==> config.mk <==
export PLATFORM = asap7
export DESIGN_NAME = mxreg_read_port_11_flat
export DESIGN_NICKNAME = d
export VERILOG_FILES = /design/src/rtl/mxreg_read_port_11_if.sv /design/src/rtl/mxreg_read_port_11.sv /design/src/flat_wrapper.sv
export SDC_FILE = /design/constraint.sdc
export NUM_CORES = 1
export LEC_CHECK = 0
export BUFFER_PORTS_ARGS = -buffer_cell BUFx2_ASAP7_75t_R
export CAP_MARGIN = 20
export CORE_MARGIN = 1
export CORE_UTILIZATION = 50
export CORNER = WC
export CTS_CLUSTER_DIAMETER = 40
export DETAILED_ROUTE_END_ITERATION = 8
export PLACE_DENSITY = 0.86
export SETUP_SLACK_MARGIN = 10.0
export SLEW_MARGIN = 20
export SYNTH_ARGS = -nofsm -noshare
export SYNTH_HDL_FRONTEND = slang
export SYNTH_SLANG_ARGS = --single-unit
==> constraint.sdc <==
# times in ps, capacitances in fF
create_clock -name clk -period 550 [get_ports clk]
set_clock_uncertainty 15 [all_clocks]
set_input_delay 27.5 -clock clk [delete_from_list [all_inputs] [get_ports clk]]
set_output_delay 27.5 -clock clk [all_outputs]
set_load 2 [all_outputs]
==> src/rtl/mxreg_read_port_11_if.sv <==
// Read request / response stream bundle for the MX-11 register bank read port.
interface mxreg_read_port_11_if #(
  parameter int WORD_LENGTH = 8
);
  logic                   rd_req;
  logic [7:0]             rd_addr;
  logic                   rd_ack;
  logic [WORD_LENGTH-1:0] rd_data;
  logic                   rd_valid;
  logic                   rd_ready;
  logic                   rd_last;
  logic                   rd_err;

  modport master (
    output rd_req, rd_addr, rd_ready,
    input  rd_ack, rd_data, rd_valid, rd_last, rd_err
  );

  modport slave (
    input  rd_req, rd_addr, rd_ready,
    output rd_ack, rd_data, rd_valid, rd_last, rd_err
  );
endinterface

==> src/rtl/mxreg_read_port_11.sv <==
// MX-11 register bank read port: address-mapped readback over a valid/ready stream.
// Optional MXREG_RD_PIPE_EN allows acceptance during the final beat (back-to-back responses).
module mxreg_read_port_11 #(
  parameter int WORD_LENGTH = 8,
  parameter int DEPTH       = 16
) (
  input  logic                                clk,
  input  logic                                rst,
  input  logic [DEPTH-1:0][WORD_LENGTH-1:0]   reg_line,
  mxreg_read_port_11_if.slave                 rd
);

  localparam int unsigned IDX_A     = 0;
  localparam int unsigned IDX_D     = 3;
  localparam int unsigned IDX_FLAGS = 7;

  typedef enum logic [1:0] {
    IDLE,
    BEAT0,
    BEAT1
  } state_t;

  state_t                 state_q, state_d;
  logic [WORD_LENGTH-1:0] w0_q, w1_q;
  logic                   two_q, err_q;

  logic [WORD_LENGTH-1:0] dec_w0, dec_w1;
  logic                   dec_two, dec_err;
  logic                   valid, last_beat, hs, ack, accept;

  always_comb begin
    dec_w0  = '0;
    dec_w1  = '0;
    dec_two = 1'b0;
    dec_err = 1'b0;
    if (rd.rd_addr[7:4] == 4'h0) begin
      dec_w0 = reg_line[rd.rd_addr[3:0]];
    end else if (rd.rd_addr == 8'h10) begin
      dec_w0  = reg_line[IDX_FLAGS];
      dec_w1  = reg_line[IDX_A];
      dec_two = 1'b1;
    end else if (rd.rd_addr == 8'h11) begin
      dec_w0  = reg_line[IDX_FLAGS];
      dec_w1  = reg_line[IDX_D];
      dec_two = 1'b1;
    end else begin
      dec_err = 1'b1;
    end
  end

  assign valid     = (state_q != IDLE);
  assign last_beat = ((state_q == BEAT0) && !two_q) || (state_q == BEAT1);
  assign hs        = valid && rd.rd_ready;

`ifdef MXREG_RD_PIPE_EN
  assign ack = !rst && ((state_q == IDLE) || (last_beat && rd.rd_ready));
`else
  assign ack = !rst && (state_q == IDLE);
`endif

  assign accept = rd.rd_req && ack;

  // accept can only be high in a beat state when the pipelined ack is built in
  always_comb begin
    state_d = state_q;
    unique case (state_q)
      IDLE:  if (accept) state_d = BEAT0;
      BEAT0: if (hs) state_d = two_q ? BEAT1 : (accept ? BEAT0 : IDLE);
      BEAT1: if (hs) state_d = accept ? BEAT0 : IDLE;
      default: state_d = IDLE;
    endcase
  end

  always_ff @(posedge clk) begin
    if (rst) begin
      state_q <= IDLE;
      w0_q    <= '0;
      w1_q    <= '0;
      two_q   <= 1'b0;
      err_q   <= 1'b0;
    end else begin
      state_q <= state_d;
      if (accept) begin
        w0_q  <= dec_w0;
        w1_q  <= dec_w1;
        two_q <= dec_two;
        err_q <= dec_err;
      end
    end
  end

  assign rd.rd_ack   = ack;
  assign rd.rd_valid = valid;
  assign rd.rd_data  = (state_q == BEAT0) ? w0_q :
                       (state_q == BEAT1) ? w1_q : '0;
  assign rd.rd_last  = last_beat;
  assign rd.rd_err   = (state_q == BEAT0) && err_q;

endmodule
==> src/flat_wrapper.sv <==
// flat-port wrapper written by rule: the top's interface ports become plain ports
module mxreg_read_port_11_flat 
#(
  parameter int WORD_LENGTH = 8,
  parameter int DEPTH       = 16
)
  (clk, rst, reg_line, rd_rd_req, rd_rd_addr, rd_rd_ready, rd_rd_ack, rd_rd_data, rd_rd_valid, rd_rd_last, rd_rd_err);
  mxreg_read_port_11_if #(.WORD_LENGTH(WORD_LENGTH)) rd_i ();
  input  logic clk;
  input  logic rst;
  input  logic [DEPTH-1:0][WORD_LENGTH-1:0] reg_line;
  input wire logic [$bits(rd_i.rd_req)-1:0] rd_rd_req;
  input wire logic [$bits(rd_i.rd_addr)-1:0] rd_rd_addr;
  input wire logic [$bits(rd_i.rd_ready)-1:0] rd_rd_ready;
  output wire logic [$bits(rd_i.rd_ack)-1:0] rd_rd_ack;
  output wire logic [$bits(rd_i.rd_data)-1:0] rd_rd_data;
  output wire logic [$bits(rd_i.rd_valid)-1:0] rd_rd_valid;
  output wire logic [$bits(rd_i.rd_last)-1:0] rd_rd_last;
  output wire logic [$bits(rd_i.rd_err)-1:0] rd_rd_err;
  assign rd_i.rd_req = rd_rd_req;
  assign rd_i.rd_addr = rd_rd_addr;
  assign rd_i.rd_ready = rd_rd_ready;
  assign rd_rd_ack = rd_i.rd_ack;
  assign rd_rd_data = rd_i.rd_data;
  assign rd_rd_valid = rd_i.rd_valid;
  assign rd_rd_last = rd_i.rd_last;
  assign rd_rd_err = rd_i.rd_err;
  mxreg_read_port_11 #(.WORD_LENGTH(WORD_LENGTH), .DEPTH(DEPTH)) u_core (.clk(clk), .rst(rst), .reg_line(reg_line), .rd(rd_i));
endmodule
==> asap7_excerpts/config.mk <==
# Some lines of asap7/config.mk
# A value set with ?= is a default, which the design's own settings replace.
export DONT_USE_CELLS          = *x1p*_ASAP7* *xp*_ASAP7*
export DONT_USE_CELLS          += SDF* ICG*
export MIN_ROUTING_LAYER       ?= M2
export MIN_CLK_ROUTING_LAYER   ?= M4
export MAX_ROUTING_LAYER       ?= M7
==> asap7_excerpts/tech.lef <==
# Some lines of asap7/lef/asap7_tech_1x_201209.lef
LAYER M2
  TYPE ROUTING ;
  DIRECTION HORIZONTAL ;
  WIDTH 0.018 ;
  PITCH 0.045 0.036 ;
END M2
LAYER M3
  TYPE ROUTING ;
  DIRECTION VERTICAL ;
  PITCH 0.036 ;
  WIDTH 0.018 ;
END M3
LAYER M4
  TYPE ROUTING ;
  DIRECTION HORIZONTAL ;
  PITCH 0.048 ;
  WIDTH 0.024 ;
END M4
LAYER M5
  TYPE ROUTING ;
  DIRECTION VERTICAL ;
  PITCH 0.048 ;
  WIDTH 0.024 ;
END M5
LAYER M6
  TYPE ROUTING ;
  DIRECTION HORIZONTAL ;
  PITCH 0.064 ;
  WIDTH 0.032 ;
END M6
LAYER M7
  TYPE ROUTING ;
  DIRECTION VERTICAL ;
  PITCH 0.064 ;
  WIDTH 0.032 ;
  TYPE ROUTING ;
  DIRECTION VERTICAL ;
END M7
# Some lines of asap7/lef/asap7sc7p5t_28_R_1x_220121a.lef
SITE asap7sc7p5t
  CLASS CORE ;
  SIZE 0.054 BY 0.270 ;
END asap7sc7p5t
==> asap7_excerpts/setRC.tcl <==
# Some lines of asap7/setRC.tcl
# kohm/um and fF/um, for estimates until the routed wires are extracted.
set_layer_rc -layer M2 -resistance 4.62311E-02 -capacitance 1.84542E-01
set_layer_rc -layer M3 -resistance 3.63251E-02 -capacitance 1.53955E-01
set_layer_rc -layer M4 -resistance 2.03083E-02 -capacitance 1.89434E-01
set_layer_rc -layer M5 -resistance 1.93005E-02 -capacitance 1.71593E-01
set_layer_rc -layer M6 -resistance 1.18619E-02 -capacitance 1.76146E-01
set_layer_rc -layer M7 -resistance 1.25311E-02 -capacitance 1.47030E-01
set_wire_rc -signal -resistance 3.23151E-02 -capacitance 1.73323E-01
set_wire_rc -clock -resistance 5.13971E-02 -capacitance 1.44549E-01
==> asap7_excerpts/cells.lib <==
/* An excerpt, not the whole library; the values are those that the flow read. It holds, for a
   selection of cell families, the type with the most instances after synthesis of run 1. It also
   covers part of the worst setup path after synthesis of run 1. Some of that path's arcs have their
   delay table, with only the index points near the path's slews and loads. Of an arc's conditions,
   only those that set its delay on the path are kept. All files have the units and conditions of
   the first. Everything else is left out. */
/* asap7/lib/NLDM/asap7sc7p5t_AO_RVT_SS_nldm_211120.lib.gz */
library (asap7sc7p5t_AO_RVT_SS_nldm_211120) {
  delay_model : table_lookup;
  capacitive_load_unit (1,ff);
  leakage_power_unit : "1pW";
  time_unit : "1ps";
  voltage_unit : "1V";
  nom_temperature : 100;
  nom_voltage : 0.63;
  operating_conditions (PVT_0P63V_100C) {
    process : 1;
    temperature : 100;
    voltage : 0.63;
  }
  lu_table_template (delay_template_7x7_x1) {
    variable_1 : input_net_transition;
    variable_2 : total_output_net_capacitance;
  }
  cell (AO21x1_ASAP7_75t_R) {
    area : 0.08748;
    leakage_power () {
      value : 1595.57;
    }
    pin (Y) {
      direction : output;
      function : "(A1 * A2) + (B)";
      max_capacitance : 46.08;
    }
    pin (A1) {
      direction : input;
      capacitance : 0.514506;
      rise_capacitance : 0.514506;
      fall_capacitance : 0.50706;
    }
    pin (A2) {
      direction : input;
      capacitance : 0.528252;
      rise_capacitance : 0.528014;
      fall_capacitance : 0.528252;
    }
    pin (B) {
      direction : input;
      capacitance : 0.529141;
      rise_capacitance : 0.525341;
      fall_capacitance : 0.529141;
    }
  }
  cell (AO32x1_ASAP7_75t_R) {
    area : 0.11664;
    pin (Y) {
      direction : output;
      function : "(A1 * A2 * A3) + (B1 * B2)";
      max_capacitance : 46.08;
      timing () {
        related_pin : "A1";
        timing_sense : positive_unate;
        timing_type : combinational;
        when : "(A2 * A3 * B1 * !B2)";
        cell_rise (delay_template_7x7_x1) {
          index_1 ("40, 80");
          index_2 ("0.72, 1.44");
          values ( \
            "42.9013, 48.8006", \
            "52.1358, 58.2105" \
          );
        }
      }
    }
    pin (A1) {
      direction : input;
      capacitance : 0.466978;
      rise_capacitance : 0.464106;
      fall_capacitance : 0.466978;
    }
    pin (A2) {
      direction : input;
      capacitance : 0.382854;
      rise_capacitance : 0.382854;
      fall_capacitance : 0.380172;
    }
    pin (A3) {
      direction : input;
      capacitance : 0.431154;
      rise_capacitance : 0.431154;
      fall_capacitance : 0.427334;
    }
    pin (B1) {
      direction : input;
      capacitance : 0.415392;
      rise_capacitance : 0.415392;
      fall_capacitance : 0.415157;
    }
    pin (B2) {
      direction : input;
      capacitance : 0.373094;
      rise_capacitance : 0.373094;
      fall_capacitance : 0.368904;
    }
  }
}
/* asap7/lib/NLDM/asap7sc7p5t_INVBUF_RVT_SS_nldm_220122.lib.gz */
library (asap7sc7p5t_INVBUF_RVT_SS_nldm_211120) {
  lu_table_template (delay_template_7x7_x1) {
    variable_1 : input_net_transition;
    variable_2 : total_output_net_capacitance;
  }
  cell (BUFx3_ASAP7_75t_R) {
    area : 0.08748;
    pin (Y) {
      direction : output;
      function : "A";
      max_capacitance : 92.16;
      timing () {
        related_pin : "A";
        timing_sense : positive_unate;
        timing_type : combinational;
        cell_rise (delay_template_7x7_x1) {
          index_1 ("20, 40, 80");
          index_2 ("1.44, 2.88");
          values ( \
            "27.1431, 30.8771", \
            "33.8486, 37.6256", \
            "43.5504, 47.4832" \
          );
        }
      }
    }
    pin (A) {
      direction : input;
      capacitance : 0.587707;
      rise_capacitance : 0.587656;
      fall_capacitance : 0.587707;
    }
  }
  cell (BUFx4f_ASAP7_75t_R) {
    area : 0.11664;
    pin (Y) {
      direction : output;
      function : "A";
      max_capacitance : 184.32;
      timing () {
        related_pin : "A";
        timing_sense : positive_unate;
        timing_type : combinational;
        cell_rise (delay_template_7x7_x1) {
          index_1 ("10, 20, 40");
          index_2 ("2.88, 5.76, 11.52");
          values ( \
            "24.9774, 30.2299, 39.8975", \
            "28.7591, 34.0013, 43.5841", \
            "35.4443, 40.6857, 50.2583" \
          );
        }
      }
    }
    pin (A) {
      direction : input;
      capacitance : 0.948612;
      rise_capacitance : 0.948612;
      fall_capacitance : 0.947817;
    }
  }
  cell (INVx1_ASAP7_75t_R) {
    area : 0.04374;
    leakage_power () {
      value : 707.158;
    }
    pin (Y) {
      direction : output;
      function : "!A";
      max_capacitance : 46.08;
    }
    pin (A) {
      direction : input;
      capacitance : 0.578766;
      rise_capacitance : 0.578766;
      fall_capacitance : 0.578112;
    }
  }
}
/* asap7/lib/NLDM/asap7sc7p5t_OA_RVT_SS_nldm_211120.lib.gz */
library (asap7sc7p5t_OA_RVT_SS_nldm_211120) {
  cell (OA211x2_ASAP7_75t_R) {
    area : 0.11664;
    leakage_power () {
      value : 2244.72;
    }
    pin (Y) {
      direction : output;
      function : "(A1 * B * C) + (A2 * B * C)";
      max_capacitance : 92.16;
    }
    pin (A1) {
      direction : input;
      capacitance : 0.452518;
      rise_capacitance : 0.450054;
      fall_capacitance : 0.452518;
    }
    pin (A2) {
      direction : input;
      capacitance : 0.481403;
      rise_capacitance : 0.481403;
      fall_capacitance : 0.480953;
    }
    pin (B) {
      direction : input;
      capacitance : 0.364942;
      rise_capacitance : 0.364942;
      fall_capacitance : 0.359935;
    }
    pin (C) {
      direction : input;
      capacitance : 0.375156;
      rise_capacitance : 0.375156;
      fall_capacitance : 0.368269;
    }
  }
}
/* asap7/lib/NLDM/asap7sc7p5t_SEQ_RVT_SS_nldm_220123.lib */
library (asap7sc7p5t_SEQ_RVT_SS_nldm_220123) {
  lu_table_template (delay_template_7x7) {
    variable_1 : input_net_transition;
    variable_2 : total_output_net_capacitance;
  }
  cell (DFFHQNx1_ASAP7_75t_R) {
    area : 0.2916;
    pin (QN) {
      direction : output;
      function : "IQN";
      max_capacitance : 46.08;
      timing () {
        related_pin : "CLK";
        timing_sense : non_unate;
        timing_type : rising_edge;
        cell_rise (delay_template_7x7) {
          index_1 ("5, 10");
          index_2 ("0.72, 1.44");
          values ( \
            "68.8935, 76.5347", \
            "70.7005, 78.3365" \
          );
        }
      }
    }
    pin (CLK) {
      direction : input;
      capacitance : 0.446638;
      rise_capacitance : 0.446567;
      fall_capacitance : 0.446638;
    }
    pin (D) {
      direction : input;
      capacitance : 0.524726;
      rise_capacitance : 0.524726;
      fall_capacitance : 0.518657;
    }
    ff (IQN,IQNN) {
      clocked_on : "CLK";
      next_state : "!D";
    }
  }
}
/* asap7/lib/NLDM/asap7sc7p5t_SIMPLE_RVT_SS_nldm_211120.lib.gz */
library (asap7sc7p5t_SIMPLE_RVT_SS_nldm_211120) {
  lu_table_template (delay_template_7x7_x1) {
    variable_1 : input_net_transition;
    variable_2 : total_output_net_capacitance;
  }
  cell (AND2x2_ASAP7_75t_R) {
    area : 0.08748;
    leakage_power () {
      value : 2258.46;
    }
    pin (Y) {
      direction : output;
      function : "(A * B)";
      max_capacitance : 92.16;
    }
    pin (A) {
      direction : input;
      capacitance : 0.447496;
      rise_capacitance : 0.447496;
      fall_capacitance : 0.437154;
    }
    pin (B) {
      direction : input;
      capacitance : 0.490388;
      rise_capacitance : 0.489888;
      fall_capacitance : 0.490388;
    }
  }
  cell (AND4x2_ASAP7_75t_R) {
    area : 0.11664;
    pin (Y) {
      direction : output;
      function : "(A * B * C * D)";
      max_capacitance : 92.16;
      timing () {
        related_pin : "A";
        timing_sense : positive_unate;
        timing_type : combinational;
        cell_rise (delay_template_7x7_x1) {
          index_1 ("20, 40, 80");
          index_2 ("1.44, 2.88");
          values ( \
            "51.4875, 58.9017", \
            "57.2098, 64.5856", \
            "68.5383, 75.9417" \
          );
        }
      }
    }
    pin (A) {
      direction : input;
      capacitance : 0.551918;
      rise_capacitance : 0.551509;
      fall_capacitance : 0.551918;
    }
    pin (B) {
      direction : input;
      capacitance : 0.510145;
      rise_capacitance : 0.510145;
      fall_capacitance : 0.500609;
    }
    pin (C) {
      direction : input;
      capacitance : 0.506516;
      rise_capacitance : 0.506516;
      fall_capacitance : 0.496073;
    }
    pin (D) {
      direction : input;
      capacitance : 0.524189;
      rise_capacitance : 0.524189;
      fall_capacitance : 0.512559;
    }
  }
  cell (NAND2x1_ASAP7_75t_R) {
    area : 0.08748;
    leakage_power () {
      value : 1019.9;
    }
    pin (Y) {
      direction : output;
      function : "(!A) + (!B)";
      max_capacitance : 46.08;
    }
    pin (A) {
      direction : input;
      capacitance : 0.924899;
      rise_capacitance : 0.924899;
      fall_capacitance : 0.89242;
    }
    pin (B) {
      direction : input;
      capacitance : 0.924444;
      rise_capacitance : 0.924352;
      fall_capacitance : 0.924444;
    }
  }
}
### Cells and area after synthesis of run 1, for the excerpt's cell types

Cells by type:

| cell type | number | area of all instances (um^2) |
|---|---|---|
| AO21x1 | 49 | 4.287 |
| INVx1 | 49 | 2.143 |
| AND2x2 | 40 | 3.499 |
| NAND2x1 | 38 | 3.324 |
| OA211x2 | 33 | 3.849 |
| DFFHQNx1 | 20 | 5.832 |
| BUFx3 | 18 | 1.575 |
| AO32x1 | 8 | 0.933 |
| AND4x2 | 2 | 0.233 |
| BUFx4f | 1 | 0.117 |
| types not in the excerpt (15) | 107 | 12.247 |
| total | 365 | 38.039 |

### Worst setup path after synthesis of run 1, arc by arc

Ideal clock, no wire load.

| launch | value |
|---|---|
| kind | register to register |
| clock arrival at the launching flip-flop | 0.0 ps |

Arcs:

| cell type | pins | transitions | slew at the input (ps) | output load (fF) | cell delay (ps) |
|---|---|---|---|---|---|
| DFFHQNx1 | CLK->QN | rise->rise | 0.0 | 0.95 | 69.5 |
| BUFx4f | A->Y | rise->rise | 31.6 | 4.77 | 36.1 |
| AND4x2 | A->Y | rise->rise | 23.3 | 2.14 | 56.0 |
| BUFx6f | A->Y | rise->rise | 31.4 | 5.54 | 33.3 |
| AND4x2 | C->Y | rise->rise | 19.8 | 4.54 | 69.2 |
| AO32x1 | A1->Y | rise->rise | 48.2 | 0.59 | 43.7 |
| BUFx3 | A->Y | rise->rise | 20.1 | 0.52 | 24.8 |

| end of the path | value |
|---|---|
| arrival time | 332.7 ps |
| required time | 507.7 ps |
| path slack | 175.0 ps |

==> results of run 1 <==
==> cell usage after synthesis, drive strengths merged <==
library cell,instances,area [µm²]
DFFHQN,20,5.83
OA211,33,3.85
INV,51,2.27
AND2,40,3.50
AND5,1,0.292
OA22,16,2.33
AO21,49,4.29
AO32,8,0.933
NAND2,39,3.47
OAI21,9,1.05
NOR2,7,0.612
OA21,20,2.04
OAI22,16,2.33
AND3,9,0.787
OR2,1,0.0875
OR3,3,0.262
AND4,2,0.233
BUF,33,2.93
AOI21,8,0.933
==> power by group through the flow <==
stage               Sequential (mW)  Combinational [mW]  Clock (mW)
floorplan                    0.0362              0.0360           0
global placement             0.0365              0.0517           0
detailed placement           0.0365              0.0523           0
CTS                          0.0350              0.0551      0.0148
global route                 0.0350              0.0580      0.0155
finish                       0.0350              0.0557      0.0149
==> cell families after synthesis <==
group                  synth area share
AO/OA/AOI/OAI                     0.467
buffers and inverters             0.137
flip-flops                        0.153
AND/OR/NAND/NOR                   0.243
==> per-stage QoR <==
| step | util | instance area [µm²] | std cells | worst slack [ps] |
|---|---|---|---|---|
| 2_1_floorplan | - | 38.0 | 365 | 175 |
| 3_3_place_gp | 0.643 | 48.3 | 550 | 131 |
| 3_5_place_dp | 0.643 | 48.3 | 550 | 123 |
| 4_1_cts | 0.671 | 50.4 | 579 | 99.1 |
| 5_1_grt | 0.671 | 50.4 | 579 | 81.1 |
| 6_report | 0.671 | 50.4 | 579 | 93.8 |
==> metal layers <==
metal,vias to the layer above,track usage,wire (µm)
M1,1570,-,-
M3,376,0.252,539
M4,77,0.0682,211
M2,1961,0.235,325
M7,-,0,0
M6,0,0,0
M5,0,0.0518,79
==> critical path, cell delays in order (launching register included) <==
cell	delay (ps)
DFFHQNx1	124
INVx1	42
NAND2x1	89
OAI22x1	41
BUFx2	45
==> flip-flops by register name, summed over array words and instances, names as in the netlist <==
name            cells
u_core.err_q        1
u_core.state_q      2
u_core.two_q        1
u_core.w0_q         8
u_core.w1_q         8
==> cell type report <==
type | count | share of cell area
Tap cell | 64 | 0.0370
Clock buffer | 3 | 0.00434
Timing Repair Buffer | 180 | 0.262
Sequential cell | 20 | 0.116
Inverter | 51 | 0.0454
Multi-Input combinational cell | 261 | 0.536
==> final timing paths <==
kind | cells after the start | to | slack [ps] | from
worst min-delay path | 3 | u_core.state_q[0]$_SDFFE_PP0P_ | 3 | rd_rd_req
worst max register to register | 3 | u_core.w0_q[3]$_SDFFE_PP0P_ | 154 | u_core.state_q[0]$_SDFFE_PP0P_
worst min register to register | 1 | u_core.w1_q[4]$_SDFFE_PP0P_ | 65 | u_core.w1_q[4]$_SDFFE_PP0P_
worst max-delay path | 4 | rd_rd_data[1] | 94 | u_core.state_q[0]$_SDFFE_PP0P_
==> cell usage in the layout (no fill, tap or decap), types with 2 or more instances in the layout <==
| cell type | synthesis | final |
|---|---|---|
| OA211x2 | 33 | 33 |
| INVx1 | 49 | 48 |
| AND3x1 | 9 | 9 |
| OR3x1 | 3 | 3 |
| OAI22x1 | 16 | 16 |
| BUFx2 | 11 | 180 |
| INVx2 | 1 | 2 |
| AND4x2 | 2 | 2 |
| AO32x1 | 8 | 8 |
| AOI21x1 | 8 | 8 |
| OA21x2 | 20 | 20 |
| NOR2x1 | 7 | 7 |
| DFFHQNx1 | 20 | 20 |
| OA22x2 | 16 | 16 |
| OAI21x1 | 9 | 9 |
| NAND2x1 | 38 | 38 |
| AO21x1 | 49 | 49 |
| BUFx3 | 18 | 2 |
| AND2x2 | 40 | 40 |
==> metrics, run 1 <==
Logic pwr share=0.528; critical path arrival=414 ps; internal power=0.0701 mW; hold_buf cts=26; VDD IR max=618 µV; syn avg cell area=0.104 µm²; slew at the pin with the worst max-slew slack=203 ps; total wire length=1160 µm; # DRC=0; diodes inserted=0; Clock power frac=0.141; total power=0.106 mW; vias in the first global route=3980; Final GP Congestion=0.595; DR iter-0 viols=75; power per cell area=2090 nW/µm²; critical path required time=507 ps; DR pass1 iterations=4; fin crit period=456 ps; share of cells above drive strength 1=0.583; Leak=583 nW; GRT Util Overall=0.124; crit-path max FO=10; Final HPWL DP=914 µm; Num CTS Buffers=3; DIE WIDTH=10.7 µm; clock slew at reported path FFs=53 ps; Yosys reg bits=20; NetSw=0.0349 mW; via/cell ratio=6.88; Final Hold Viols=0; core area=75.1 µm²; RSZ-0062 raised after global routing=false; H-tree levels=1; power share of the sequential group=0.331; post-layout net count=657; Routed Antenna Nets=0; Setup crit start kind=register; Clock Path Buffers=2; sequential cell area=5.83 µm²; Synth Instances=365; FP Rows=32; unique cell type count in the Yosys netlist=25; hold slack=3.34 ps; period utilization=0.829; post-CTS sizing=0; critical path endpoint category=output port; Max Freq=2190 MHz; Port Buf Inserts=151; Die ar.=115 µm²; root buf cell=BUFx2; sw frac=0.330; Synth Warn #=1; mapped cell area=38.0 µm²; WL/cell=2.00 µm; status=finished, final reports clean; headroom to the max-slew limit=0.366; first-pass GRT wire length=1790 µm; TritonCTS clock tree=done; total grt overflow=0; Ports=152; Die Y=10.7 µm; max-slew violations=0; Fillers=406; Hold Path Class=input port to register; max-cap violations=0; Synth-to-Final Area Change=32.5%; largest net degree at the start of global routing=41; setup bufs post-CTS=0; worst skew pair latency=69 ps; Crit Path Class=register to output port; post-synthesis sequential area ratio=0.153; Syn Nets=505; routed vias=3984; initial core utilization=0.506; setup_tns=0 ps; Setup-failing EPs final=0; multi-input combinational cell area=27.0 µm²; CTS sink cnt=20
Power figures use the tool's default switching activity.
==> inputs of run 2 (changes only) <==
- CORE_UTILIZATION: 50 -> 44
- PLACE_DENSITY: 0.86 -> 0.8
- clock period: 550 -> 380 ps (I/O delays scaled with it)
==> metrics, run 2 (synthesis results as in run 1) <==
# DRC=0 (unchanged); critical-path cell list=BUFx3 -> BUFx6f -> NAND2x2 -> OR3x2 -> AO21x1 -> AO32x1; DR pass1 iterations=4 (unchanged); worst skew pair latency=71 ps (+2 ps); delay-heaviest family, CP=flip-flops; root buf cell=BUFx2; slowest stage cell, crit path=DFFHQNx1; multi-input combinational cell area=27.3 µm² (+1.1%); CTS sink cnt=20 (unchanged); Crit Path Class=register to register; Synth-to-Final Area Change=41.0%; largest net degree at the start of global routing=29 (-29%); Ports=152 (unchanged); RSZ-0062 raised after global routing=true; post-layout net count=687 (+4.6%); Largest regs=u_core.w0_q x8, u_core.w1_q x8, u_core.state_q x2; setup_tns=0 ps (unchanged); Placement Setup Slack=19.9 ps (-103 ps); total wire length=1170 µm (+1.4%); max-cap violations=0 (unchanged); most common cell after layout, fill and taps aside=BUFx2; status=finished, final reports clean; DR iter-0 viols=64 (-15%); first-pass GRT wire length=1780 µm (-0.67%); Buf+Inv Stages, Crit Path=2 (unchanged); Final WS setup=7.32 ps (-86.5 ps); critical path endpoint category=register; sequential cell area=5.83 µm² (unchanged); TritonCTS clock tree=done; Final HPWL DP=937 µm (+2.6%); share of cells above drive strength 1=0.612 (+0.0292); GRT Util Overall=0.108 (-0.0153); H-tree levels=1 (unchanged); total grt overflow=0 (unchanged); Final GP Congestion=0.562 (-5.4%); Die Y=11.3 µm (+5.4%); core area=84.8 µm² (+13%); Setup crit start kind=register; Setup-failing EPs final=0 (unchanged); worst stage delay on the critical path=106 ps (-18 ps); via/cell ratio=6.62 (-3.8%); period utilization=0.981; clock slew at reported path FFs=58 ps (+5 ps); headroom to the max-slew limit=0.486 (+0.120); max-slew violations=0 (unchanged); Port Buf Inserts=151 (unchanged); Hold Path Class=input port to register; critical path required time=438 ps (-70 ps); VDD IR max=1560 µV (+150%); Num CTS Buffers=3 (unchanged); routed vias=4064 (+2.0%); FP Rows=34 (+6.3%); fin crit period=373 ps; Fillers=491 (+21%); WL/cell=1.91 µm (-4.4%); critical path arrival=431 ps (+17 ps); Final Hold Viols=0 (unchanged); Leak=648 nW (+11%); slew at the pin with the worst max-slew slack=164 ps (-38.3 ps); DIE WIDTH=11.3 µm (+5.4%); power per cell area=3020 nW/µm² (+44%); vias in the first global route=3978 (-0.050%); diodes inserted=0 (unchanged); initial core utilization=0.449 (-0.0577); Max Freq=2680 MHz; Routed Antenna Nets=0 (unchanged); crit-path max FO=9 (-1); Die ar.=128 µm² (+11%); commonest non-fill, non-tap cells in the layout=BUFx2, AO21x1, INVx1; Clock Path Buffers=2 (unchanged)
[run 2: layout make-up]
class	count	share of cell area
clock buffer	4	0.00625
inverter	51	0.0432
multi-input combinational	263	0.509
sequential	20	0.109
tap	68	0.0370
timing repair buffer	208	0.296
[run 2: power by group]
part           internal, mW  switching [mW]
combinational        0.0487          0.0359
clock                0.0101          0.0163
sequential           0.0497        0.000668
total                 0.109          0.0529
[run 2: metal layers]
metal  vias up  track usage  routed length (µm)
M4          69       0.0575                 201
M7           -            0                   0
M2        1976        0.231                 368
M1        1637            -                   -
M5           0       0.0308                  68
M3         382        0.211                 533
M6           0            0                   0
[run 2: path summary, 6_finish.rpt]
kind | from | slack [ps] | depth (start not counted) | end
worst max-delay path | u_core.state_q[0]$_SDFFE_PP0P_ | 7 | 6 | u_core.w0_q[1]$_SDFFE_PP0P_
worst max register to register | u_core.state_q[0]$_SDFFE_PP0P_ | 7 | 6 | u_core.w0_q[1]$_SDFFE_PP0P_
worst min register to register | u_core.w1_q[6]$_SDFFE_PP0P_ | 65 | 1 | u_core.w1_q[6]$_SDFFE_PP0P_
worst min-delay path | reg_line[58] | 3 | 4 | u_core.w0_q[2]$_SDFFE_PP0P_
[run 2: stage by stage]
stage,hold slack (ps),utilization,cell area (µm²),cells,power [mW]
after floorplan,-1.15,-,38.1,365,0.104
after global placement,43.4,0.590,50.0,573,0.130
after detailed placement,43.3,0.590,50.0,573,0.131
after CTS,4.17,0.627,53.1,612,0.160
after global routing,1.21,0.633,53.6,614,0.167
final,3.08,0.633,53.6,614,0.162
[run 2: worst register-to-register path, delay by kind of cell, from the launching register on]
family	cells	stage delay, ps
buffers and inverters	2	72
AOI/OAI and AO/OA	2	87
DFF	1	106
and+or+nand+nor	2	94
[run 2: timing repair]
item | CTS | global route
endpoints found under the setup margin | 9 | 17
endpoints found under the hold margin | 11 | 0
gates cloned | 1 | 1
setup buffers | 4 | 1
hold buffers | 30 | 0
resized for setup | 10 | 13
pin swaps | 2 | 3
==> inputs of run 3 (changes only) <==
- PLACE_DENSITY: 0.8 -> 0.78
- SETUP_SLACK_MARGIN: 10.0 -> 5.0
- TNS_END_PERCENT: default -> 30
==> metrics, run 3 (synthesis results as in run 1) <==
Synth-to-Final Area Change=40.4%; Max Freq=2700 MHz (+0.71%); Largest regs=u_core.w0_q x8, u_core.w1_q x8, u_core.state_q x2; Port Buf Inserts=151 (unchanged); Hold Path Depth=4 (unchanged); critical path arrival=336 ps (-94 ps); worst stage delay on the critical path=93 ps (-14 ps); GRT Util Overall=0.106 (-0.00259); critical-path cell list=BUFx3 -> INVx3 -> NAND2x2 -> BUFx6f -> OAI22x1 -> BUFx3; R2R Setup Slk=11 ps (+4 ps); # DRC=0 (unchanged); DIE WIDTH=11.3 µm (unchanged); diodes inserted=0 (unchanged); Hold Path Class=input port to register; power per cell area=2980 nW/µm² (-1.5%); Num CTS Buffers=3 (unchanged); area of placed instances=49.7 µm² (-0.58%); max-slew violations=0 (unchanged); Final HPWL DP=926 µm (-1.2%); slew at the pin with the worst max-slew slack=163 ps (-1.92 ps); H-tree levels=1 (unchanged); worst skew pair latency=69 ps (-2 ps); routed vias=3944 (-3.0%); headroom to the max-slew limit=0.492 (+0.00600); via/cell ratio=6.44 (-2.6%); Die ar.=128 µm² (unchanged); critical path endpoint category=output port; post-layout net count=685 (-0.29%); core area=84.8 µm² (unchanged); RSZ-0062 raised after global routing=true; setup_tns=0 ps (unchanged); max-cap violations=0 (unchanged); CTS sink cnt=20 (unchanged); crit-path max FO=5 (-4); Final Hold Viols=0 (unchanged); first-pass GRT wire length=1740 µm (-2.0%); Die Y=11.3 µm (unchanged); Crit Path Class=register to output port; Final GP Congestion=0.551 (-2.0%); share of cells above drive strength 1=0.610 (-0.00143); TritonCTS clock tree=done; hold wc startpoint=reg_line[63]; Ports=152 (unchanged); DR iter-0 viols=93 (+45%); VDD IR max=1440 µV (-7.7%); cells on worst reg2reg path=4 (-2); Setup crit start kind=register; largest net degree at the start of global routing=38 (+31%); cell area after layout=53.4 µm² (-0.41%); vias in the first global route=3978 (unchanged); period utilization=0.974 (-0.00687); reg2reg start=u_core.state_q[0]$_SDFFE_PP0P_; Setup-failing EPs final=0 (unchanged); Leak=642 nW (-0.85%); Crit path top cell by count=BUFx3; FP Rows=34 (unchanged); slowest stage cell, crit path=DFFHQNx1; total wire length=1140 µm (-3.0%); DR pass1 iterations=2 (-2); Routed Antenna Nets=0 (unchanged); critical path required time=346 ps (-92 ps); root buf cell=BUFx2; total grt overflow=0 (unchanged); most common cell after layout, fill and taps aside=BUFx2; clock slew at reported path FFs=61 ps (+3 ps); R2R Path End=u_core.w0_q[1]$_SDFFE_PP0P_; Hold EP=u_core.w0_q[7]$_SDFFE_PP0P_; fin crit period=370 ps (-2.61 ps); status=finished, final reports clean; Clock Path Buffers=2 (unchanged); WL/cell=1.86 µm (-2.7%); initial core utilization=0.449 (unchanged); commonest non-fill, non-tap cells in the layout=BUFx2, AO21x1, INVx1
-- run 3: cell types whose count changed in the layout (fill, tap and decap cells not counted), sizes merged --
cell / previous run / this run
BUF: 212 / 210
INV: 51 / 52
AND4: 4 / 3
-- run 3: final cells by class --
cell class | count | area (µm²)
Clock inverter | 1 | 0.0729
Fill cell | 494 | 31.4
Tap cell | 68 | 1.98
Sequential cell | 20 | 5.83
Multi-Input combinational cell | 262 | 27.2
Clock buffer | 3 | 0.219
Timing Repair Buffer | 207 | 15.8
Inverter | 51 | 2.33
-- run 3: per-stage QoR --
| stage | worst slack [ps] | std cells | utilization | hold WS [ps] | power, mW |
|---|---|---|---|---|---|
| floorplan | 5.03 | 365 | - | -1.15 | 0.104 |
| global placement | 26.4 | 568 | 0.586 | 44.4 | 0.130 |
| detailed placement | 14.4 | 568 | 0.586 | 43.8 | 0.130 |
| CTS | 3.04 | 606 | 0.621 | 2.47 | 0.157 |
| global route | -1.21 | 612 | 0.630 | 0.315 | 0.164 |
| finish | 9.93 | 612 | 0.630 | 0.934 | 0.159 |
-- run 3: how the worst max path moves through the flow --
stage	cells past startpoint	start	to	slack [ps]
after global routing	6	u_core.state_q[1]$_SDFFE_PP0P_	rd_rd_data[1]	-1
after global placement	6	rd_rd_addr[2]	u_core.w0_q[4]$_SDFFE_PP0P_	26
final	6	u_core.state_q[0]$_SDFFE_PP0P_	rd_rd_data[1]	10
after CTS	6	u_core.state_q[1]$_SDFFE_PP0P_	rd_rd_data[1]	3
after floorplan	6	u_core.state_q[1]$_SDFFE_PP0P_	u_core.w0_q[0]$_SDFFE_PP0P_	5
after detailed placement	6	rd_rd_addr[2]	u_core.w0_q[4]$_SDFFE_PP0P_	14
-- run 3: layer usage --
layer  track usage  part of all wire  routed length [µm]
M5          0.0298             0.053                  60
M4          0.0604              0.16                 183
M3           0.215              0.47                 533
M7               0                 0                   0
M2           0.211              0.32                 360
M6               0                 0                   0
-- run 3: power breakdown --
part	switching, mW	leakage, nW	internal, mW
Sequential	0.000543	51.0	0.0497
Combinational	0.0357	588	0.0490
Clock	0.0162	3.89	0.00731
-- run 3: timing repair --
action | CTS | global route
resized for setup | 8 | 14
endpoints found under the hold margin | 11 | 1
setup endpoints to repair | 9 | 17
pin swaps | 0 | 9
gates cloned | 0 | 2
setup buffers | 4 | 3
hold buffers | 30 | 1
-- run 3: worst max-delay path: cells and delay by family, from the launching register on --
| family | cells | cell delay [ps] |
|---|---|---|
| AOI/OAI and AO/OA | 1 | 23 |
| DFF | 1 | 93 |
| buffers and inverters | 4 | 130 |
| and+or+nand+nor | 1 | 19 |
